--- config.mk ---
export PLATFORM = ihp-sg13g2
export DESIGN_NAME = uart_tx_fifo
export DESIGN_NICKNAME = d
export VERILOG_FILES = /design/src/rtl/uart_pkg.sv /design/src/rtl/sync_fifo.sv /design/src/rtl/uart_tx_fifo.sv
export SDC_FILE = /design/constraint.sdc
export NUM_CORES = 1
export LEC_CHECK = 0
export BUFFER_PORTS_ARGS = -buffer_cell sg13g2_buf_2
export CAP_MARGIN = 20
export CORE_ASPECT_RATIO = 1.1
export CORE_MARGIN = 24
export CORE_UTILIZATION = 40
export DETAILED_ROUTE_END_ITERATION = 10
export SYNTH_ARGS = -nofsm -noshare
export SYNTH_HDL_FRONTEND = slang
export SYNTH_SLANG_ARGS = --single-unit
--- constraint.sdc ---
create_clock -name clk -period 1.73 [get_ports clk]
set_clock_uncertainty 0.15 [all_clocks]
set_input_delay 0 -clock clk [delete_from_list [all_inputs] [get_ports clk]]
set_output_delay 0 -clock clk [all_outputs]
set_load 0.01 [all_outputs]
--- src/rtl/uart_pkg.sv ---
// uart_pkg: shared UART types, frame constants and baud divider helper
package uart_pkg;
  typedef enum logic [1:0] {IDLE, START, DATA, STOP} uart_tx_state_t;
  localparam int UART_DATA_BITS = 8;
  localparam int UART_STOP_BITS = 1;
  function automatic int baud_div(input int clk_freq, input int baud);
    return clk_freq / baud;
  endfunction
endpackage

--- src/rtl/sync_fifo.sv ---
// sync_fifo: single-clock show-ahead FIFO with occupancy count, full and empty
module sync_fifo #(
  parameter int WIDTH = 8,
  parameter int DEPTH = 8
) (
  input  logic                         clk,
  input  logic                         rst_n,
  input  logic                         wr_en,
  input  logic [WIDTH-1:0]             wr_data,
  input  logic                         rd_en,
  output logic [WIDTH-1:0]             rd_data,
  output logic                         full,
  output logic                         empty,
  output logic [$clog2(DEPTH+1)-1:0]   count
);
  localparam int AW = $clog2(DEPTH);
  localparam int CW = $clog2(DEPTH+1);
  logic [WIDTH-1:0] mem_q [DEPTH];
  logic [WIDTH-1:0] mem_d [DEPTH];
  logic [AW-1:0] wr_ptr_q, wr_ptr_d, rd_ptr_q, rd_ptr_d;
  logic [CW-1:0] count_q, count_d;
  logic do_rd, do_wr;
  assign do_rd   = rd_en && !empty;
  assign do_wr   = wr_en && (!full || do_rd);
  assign rd_data = mem_q[rd_ptr_q];
  assign full    = count_q == CW'(DEPTH);
  assign empty   = count_q == '0;
  assign count   = count_q;
  // A read frees the head slot, so a write into a full FIFO is taken when it coincides with a read
  always_comb begin
    mem_d = mem_q;
    if (do_wr) mem_d[wr_ptr_q] = wr_data;
    wr_ptr_d = do_wr ? wr_ptr_q + 1'b1 : wr_ptr_q;
    rd_ptr_d = do_rd ? rd_ptr_q + 1'b1 : rd_ptr_q;
    count_d  = count_q + CW'(do_wr) - CW'(do_rd);
  end
  // Storage is not reset; clearing the count and pointers discards every queued entry
  always_ff @(posedge clk) begin
    mem_q <= mem_d;
    if (!rst_n) begin
      wr_ptr_q <= '0;
      rd_ptr_q <= '0;
      count_q  <= '0;
    end else begin
      wr_ptr_q <= wr_ptr_d;
      rd_ptr_q <= rd_ptr_d;
      count_q  <= count_d;
    end
  end
endmodule

--- src/rtl/uart_tx_fifo.sv ---
// uart_tx_fifo: 8N1 UART transmitter, LSB first, fed from a write-side byte FIFO
module uart_tx_fifo
  import uart_pkg::*;
#(
  parameter int CLK_FREQ   = 10_000_000,
  parameter int BAUD       = 115200,
  parameter int FIFO_DEPTH = 8
) (
  input  logic                              clk,
  input  logic                              rst_n,
  input  logic                              en,
  input  logic [7:0]                        wr_data,
  input  logic                              wr_en,
  output logic                              fifo_full,
  output logic                              fifo_empty,
  output logic [$clog2(FIFO_DEPTH+1)-1:0]   fifo_count,
  output logic                              overflow,
  output logic                              busy,
  output logic                              tx
);
  localparam int DIV   = baud_div(CLK_FREQ, BAUD);
  localparam int CNT_W = DIV > 1 ? $clog2(DIV) : 1;
  localparam logic [CNT_W-1:0] CNT_MAX = CNT_W'(DIV - 1);
  localparam logic [2:0] LAST_BIT = 3'(UART_DATA_BITS - 1);
  uart_tx_state_t state_q, state_d;
  logic [CNT_W-1:0] cnt_q, cnt_d;
  logic [2:0] bit_q, bit_d;
  logic [7:0] shift_q, shift_d, rd_data;
  logic tx_q, tx_d, busy_q, busy_d, overflow_q, overflow_d;
  logic tick, start_ok, pop;
  sync_fifo #(.WIDTH(8), .DEPTH(FIFO_DEPTH)) u_fifo (
    .clk     (clk),
    .rst_n   (rst_n),
    .wr_en   (wr_en),
    .wr_data (wr_data),
    .rd_en   (pop),
    .rd_data (rd_data),
    .full    (fifo_full),
    .empty   (fifo_empty),
    .count   (fifo_count)
  );
  assign tick     = state_q != IDLE && cnt_q == CNT_MAX;
  assign start_ok = en && !fifo_empty;
  assign pop      = start_ok && (state_q == IDLE || (state_q == STOP && tick));
  assign tx       = tx_q;
  assign busy     = busy_q;
  assign overflow = overflow_q;
  // State and datapath registers; reset aborts any frame and returns the line to idle-high
  always_ff @(posedge clk) begin
    if (!rst_n) begin
      state_q    <= IDLE;
      cnt_q      <= '0;
      bit_q      <= '0;
      shift_q    <= '0;
      tx_q       <= 1'b1;
      busy_q     <= 1'b0;
      overflow_q <= 1'b0;
    end else begin
      state_q    <= state_d;
      cnt_q      <= cnt_d;
      bit_q      <= bit_d;
      shift_q    <= shift_d;
      tx_q       <= tx_d;
      busy_q     <= busy_d;
      overflow_q <= overflow_d;
    end
  end
  // Frame sequencing; a pending byte at the end of STOP chains straight into the next START
  always_comb begin
    state_d = state_q;
    case (state_q)
      IDLE:    if (start_ok) state_d = START;
      START:   if (tick) state_d = DATA;
      DATA:    if (tick && bit_q == LAST_BIT) state_d = STOP;
      STOP:    if (tick) state_d = start_ok ? START : IDLE;
      default: state_d = IDLE;
    endcase
  end
  // Next line level, shifter and bit index, computed so tx comes straight from a flop
  always_comb begin
    cnt_d      = (state_q == IDLE || tick) ? '0 : cnt_q + 1'b1;
    bit_d      = bit_q;
    shift_d    = shift_q;
    tx_d       = tx_q;
    busy_d     = state_d != IDLE;
    overflow_d = wr_en && fifo_full && !pop;
    if (pop) begin
      shift_d = rd_data;
      tx_d    = 1'b0;
    end else if (tick && (state_q == START || (state_q == DATA && bit_q != LAST_BIT))) begin
      tx_d    = shift_q[0];
      shift_d = shift_q >> 1;
      bit_d   = state_q == START ? 3'd0 : bit_q + 3'd1;
    end else if (tick) begin
      tx_d = 1'b1;
    end
  end
endmodule

==> metrics.yaml, run 1 <==
crit_arrival_ns: 1.66
io_buffers: 20
status: "finished with violations"
worstPathRequired_ns: 1.76
p_int_mw: 5.286
path_cells: "nand2b_1 -> nor4_2 -> buf_2 -> a22oi_1 -> buf_2 -> nand3_1 -> nand3_1 -> dlygate4sd3_1"
drtIter0Drc: 159
critPathBufInv: 3
nWellTaps: 0
syn_area_um2: 9039
start_util: 0.4078
grt_pass1_vias: 3611
seq_area_frac_synth: 0.5257
clk_latency_ns: 0.29
crit_start: "cnt_q[4]$_SDFF_PP0_"
setup_tns_ns: 0
slowest_delay_ns: 0.38
nFillCells: 1249
setup_viol: 0
endpoint_kind: "flip-flop"
die_area_um2: 39350
synth_compound_area_frac: 0.05861
top_layer: "Metal4"
fp.coreArea_um2: 22170
numCtsBuffers: 17
syn2layout_area_growth_pct: 19.13
drive_gt1_frac: 0.1088
hpwl_mm: 10.32
hold_depth: 4
path_delay_family: "buffers and inverters"
fmax_mhz: 612.7
grt_util_all_layers: 0.04972
tightest_slew_ns: 0.3378
synthSimpleGateAreaFrac: 0.1222
p_leak_nw: 776.5
ys.flop_type: "dfrbpq_1"
p_switching_mw: 1.137
ir_worst_vdd_mv: 13.36
slew_violations: 0
synthXorXnorAreaFrac: 0.01606
period_share: 0.9435
num_vias: 3309
rows: 41
whs_endpoint: "bit_q[0]$_SDFFE_PN0P_"
synth_comb_area_leader: "multiplexers"
grt_overflow: 0
fin_area_um2: 10770
drt-metal2-wl_mm: 7.392
hold_viol_final: 0
wl_metal4_um: 194
synth_cell_types: 35
vias_per_cell: 5.715
maxCapViolations: 0
placedInstanceArea_um2: 9714
crit_type: "flip-flop to flip-flop"
holdCritStartpoint: "rst_n"
cts_buffer_depth: 2
avgSynthCellArea_um2: 21.57
switching_share: 0.1770
antenna_found_initial: 0
cpMaxStageDelayCell: "dlygate4sd3_1"
reg2reg_from: "cnt_q[4]$_SDFF_PP0_"
h-tree-depth: 4
drv_fanout: 1
violations: "fanout limit"
power_frac_comb: 0.125
wl_metal3_mm: 6.226
clkPwrFrac: 0.327
wire_per_inst_um: 23.85
grt_max_degree: 17
synthMuxAreaShare: 0.2100
synth_cells: 419
io_pins: 21
die_h_um: 205.7
powerDensity_nw_per_um2: 596.6
die_x_um: 191.3
cts.sinks: 97
drc: 0
nets: 578
reg2reg_setup_slack_ns: 0.1
p_total_mw: 6.424
grt_pass1_wl_mm: 22.68
r2r_end: "tx$_SDFFE_PN1P_"
cp_max_fo: 4
drt-total-wl_mm: 13.81
cts_tree: "done"
synth-seq-cells: 97
place_congestion: 0.4903
min_period_ns: 1.632
clk_pin_slew_ns: 0.03
slew_headroom: 0.8653
ys_warn_count: 1
diodes: 0
rsz0062_at_grt: "false"
worst_r2r_path_depth: 8
hp-class: "input pin to flip-flop"
root_buffer: "buf_8"
sequentialPowerShare: 0.548
dr.pass1.iters: 4
antenna_left: 0
startpoint_type: "flip-flop"
-- worst max path at each step --
stage,endpoint,slack (ns),cells after the start
after floorplan,u_fifo.mem_q[24]$_DFFE_PP_,0.15,9
after global placement,u_fifo.mem_q[56]$_DFFE_PP_,0.09,6
after detailed placement,u_fifo.mem_q[41]$_DFFE_PP_,0.07,7
after CTS,u_fifo.mem_q[41]$_DFFE_PP_,0.06,7
after global routing,tx$_SDFFE_PN1P_,0.01,8
final,tx$_SDFFE_PN1P_,0.1,8
-- per-stage QoR --
stage / hold WS [ns] / instances / setup WS [ns] / util
after floorplan: 0.01734 / 515 / 0.1512 / -
final: 0.1445 / 579 / 0.09775 / 0.4858
after global routing: 0.1389 / 579 / 0.01015 / 0.4858
after CTS: 0.1276 / 578 / 0.05990 / 0.4845
after detailed placement: 0.04292 / 534 / 0.07433 / 0.4382
after global placement: 0.04433 / 534 / 0.09104 / 0.4382
-- cell families (layout without fill, tap and decap cells) --
| logic type | count (synthesis) | count (layout) |
|---|---|---|
| AOI/OAI and AO/OA | 55 | 55 |
| xor gates and xnor gates | 10 | 10 |
| buffers and inverters | 56 | 120 |
| DFF | 97 | 97 |
| muxes | 87 | 87 |
| other | 1 | 97 |
| and+or+nand+nor | 113 | 113 |
-- worst min-delay path: cells and delay by family --
family                 cells  cell delay, ns
AND/OR/NAND/NOR            1            0.05
buffers and inverters      2            0.47
AO/OA/AOI/OAI              1            0.03
-- area by class of cell --
cell class,instances,area [µm²],area share
clock inverter,15,81.65,0.007582
sequential,97,4752,0.4413
tie,97,704.0,0.06537
timing repair buffer,75,733.0,0.06807
inverter,13,70.76,0.006571
multi-input combinational,265,3678,0.3415
clock buffer,17,749.3,0.06959
-- synthesized netlist by cell type (all sizes together) (3+ instances only) --
| cell type | number | area [µm²] |
|---|---|---|
| a221oi | 4 | 58.06 |
| xor2 | 3 | 43.55 |
| nor4 | 7 | 108.9 |
| nand2b | 7 | 63.50 |
| nor2b | 9 | 81.65 |
| nor2 | 15 | 108.9 |
| o21ai | 30 | 272.2 |
| buf | 43 | 531.6 |
| nor3 | 11 | 128.8 |
| inv | 13 | 70.76 |
| and2 | 3 | 27.22 |
| xnor2 | 7 | 101.6 |
| mux2 | 71 | 1288 |
| and3 | 3 | 38.10 |
| nand2 | 19 | 137.9 |
| a21oi | 18 | 163.3 |
| dfrbpq | 97 | 4752 |
| nand3 | 25 | 226.8 |
| mux4 | 16 | 609.6 |
| or3 | 7 | 97.98 |
-- layout by cell type (no fill, tap or decap), types with 5 or more instances in the layout --
cell	instances
nor2b_1	9
a21oi_1	18
buf_1	30
dlygate4sd3_1	12
mux2_1	71
nand2_1	19
nand2b_1	7
nor3_1	7
tiehi	97
buf_16	16
or3_2	5
nand3_1	25
dfrbpq_1	97
o21ai_1	30
inv_1	28
buf_2	31
mux4_1	16
xnor2_1	7
nor2_1	15
-- power by group through the flow --
stage,clock [mW],sequential (mW),combinational (mW)
finish,2.10,3.52,0.801
detailed placement,0,3.55,0.773
global placement,0,3.54,0.759
global route,2.23,3.54,0.876
floorplan,0,3.51,0.663
CTS,2.15,3.52,0.799
-- registers in the layout (all words and copies together) (netlist names) --
signal / count
state_q: 2
tx: 1
cnt_q: 7
u_fifo.rd_ptr_q: 3
bit_q: 3
u_fifo.wr_ptr_q: 3
busy: 1
shift_q: 8
overflow: 1
u_fifo.mem_q: 64
u_fifo.count: 4
-- routing by layer --
layer / vias up / global-route usage
Metal1: 1790 / -
Metal2: 1487 / 0.1210
Metal3: 32 / 0.08192
Metal4: 0 / 0
Metal5: - / 0
-- repair_timing --
item | 4_1_cts | 5_1_grt
gates resized for setup | 0 | 5
hold buffers | 12 | 0
endpoints found under the setup margin | 0 | 35
hold endpoints to repair | 94 | 0
setup buffers | 0 | 1
No activity file was read; power rests on OpenSTA's default activity.
==> inputs of run 2 (changes only) <==
==> constraint.sdc (replaced) <==
create_clock -name clk -period 1.8 [get_ports clk]
set_clock_uncertainty 0.15 [all_clocks]
set_input_delay 0 -clock clk [delete_from_list [all_inputs] [get_ports clk]]
set_output_delay 0 -clock clk [all_outputs]
set_load 0.01 [all_outputs]
==> run 2 against run 1 <==
The flow still finishes with violations (fanout limit). Global-route usage up 0.092 points. Worst hold slack worse by 0.031 ns. Sequential share of layout area up 0.38 points. Cell count down 1.7%. Wire length up 1.6%. Setup slack better by 0.027 ns. Design area down 0.86%. Count of clock-buffer cells in the layout unchanged. Register-to-register slack better by 0.03 ns.
==> metrics.yaml, run 2 (synthesis gave the netlist of run 1 again) <==
status: "finished with violations"
violations: "fanout limit"
drv_fanout: 1
drive_gt1_frac: 0.1037
cp_max_fo: 8
grt_max_degree: 17
wl_metal3_mm: 6.118
final_cell_mix: "dfrbpq_1, tiehi, mux2_1, o21ai_1, inv_1"
clk_pin_slew_ns: 0.03
crit_type: "flip-flop to flip-flop"
cts_hold_buf: 11
nWellTaps: 0
wl_metal4_um: 200
wire_per_inst_um: 24.67
numCtsBuffers: 17
post-route-util: 0.4816
slew_violations: 0
p_leak_nw: 785.7
rows: 41
grt_pass1_wl_mm: 22.64
placedInstanceArea_um2: 9665
cts_tree: "done"
cts_setup_buffers: 0
grt_pass1_vias: 3507
root_buffer: "buf_8"
hp-class: "input pin to flip-flop"
start_util: 0.4078
antenna_found_initial: 0
largest_reg_flops: 64
clk_latency_ns: 0.30
place_ws_ns: 0.1220
ir_worst_vdd_mv: 6.732
fin_area_um2: 10680
diodes: 0
dr.pass1.iters: 4
cts.sinks: 97
drtIter0Drc: 164
tightest_slew_ns: 0.3657
grtUsagemetal2: 0.1269
place_congestion: 0.4892
min_period_ns: 1.676
antenna_left: 0
vias_per_cell: 5.777
drc: 0
grt_use_metal3: 0.08060
setup_viol: 0
io_buffers: 20
grt_overflow: 0
postCtsResizedCells: 0
drt-total-wl_mm: 14.04
die_h_um: 205.7
num_vias: 3287
slew_headroom: 0.8542
rsz0062_at_grt: "false"
busiest_layer: "Metal2"
io_pins: 21
nets: 568
grt_use_metal4: 0
top_regs: "u_fifo.mem_q: 64 flops, shift_q: 8 flops, cnt_q: 7 flops"
setup_tns_ns: 0
die_x_um: 191.3
fmax_mhz: 596.8
endpoint_kind: "flip-flop"
powerDensity_nw_per_um2: 576.3
worstPathRequired_ns: 1.83
postLayoutSetupSlackWorst_ns: 0.1244
cts_buffer_depth: 2
period_share: 0.9309
drt-metal2-wl_mm: 7.716
h-tree-depth: 4
die_area_um2: 39350
syn2layout_area_growth_pct: 18.10
hpwl_mm: 10.23
crit_arrival_ns: 1.70
regMostFlops: "u_fifo.mem_q"
maxCapViolations: 0
grt_util_all_layers: 0.05064
fp.coreArea_um2: 22170
startpoint_type: "flip-flop"
hold_viol_final: 0
-- run 2: critical path, cell delays in order (launching register included) --
cell      delay (ns)
dfrbpq_1        0.21
nand2b_1        0.15
nor4_2          0.21
a221oi_1        0.13
buf_2           0.16
buf_1           0.11
nor3_2          0.09
buf_2           0.17
mux2_1          0.19
-- run 2: layer usage --
metal | share of wire | vias up
Metal1 | - | 1773
Metal2 | 0.55 | 1469
Metal3 | 0.44 | 45
Metal4 | 0.014 | 0
Metal5 | 0 | -
-- run 2: path summary, 6_finish.rpt --
path / from / endpoint / cells after the start / slack, ns
hold / removal: rst_n / tx$_SDFFE_PN1P_ / 3 / 0.11
hold reg to reg: u_fifo.mem_q[33]$_DFFE_PP_ / u_fifo.mem_q[33]$_DFFE_PP_ / 1 / 0.17
setup reg to reg: cnt_q[4]$_SDFF_PP0_ / u_fifo.mem_q[22]$_DFFE_PP_ / 8 / 0.12
setup / recovery: cnt_q[4]$_SDFF_PP0_ / u_fifo.mem_q[22]$_DFFE_PP_ / 8 / 0.12
-- run 2: through the flow --
stage	hold WS, ns	power, mW	std cells
3_3_place_gp	0.04023	4.128	526
4_1_cts	0.09196	6.200	569
3_5_place_dp	0.03715	4.150	526
2_1_floorplan	0.01734	4.014	515
6_report	0.1140	6.152	569
5_1_grt	0.1141	6.384	569
-- run 2: cell type report --
class	instances	area [µm²]
fillers	1239	11490
flip-flops and latches	97	4752
multi-input cells	265	3678
clock buffers	17	749.3
tie cells	97	704.0
repair buffers	65	640.5
clock inverters	15	81.65
inverters	13	70.76
-- run 2: power breakdown --
| group | total, mW | internal (mW) | switching, mW |
|---|---|---|---|
| clock network | 2.02 | 1.35 | 0.664 |
| registers | 3.39 | 3.28 | 0.110 |
| logic | 0.740 | 0.431 | 0.309 |
| total | 6.15 | 5.07 | 1.08 |
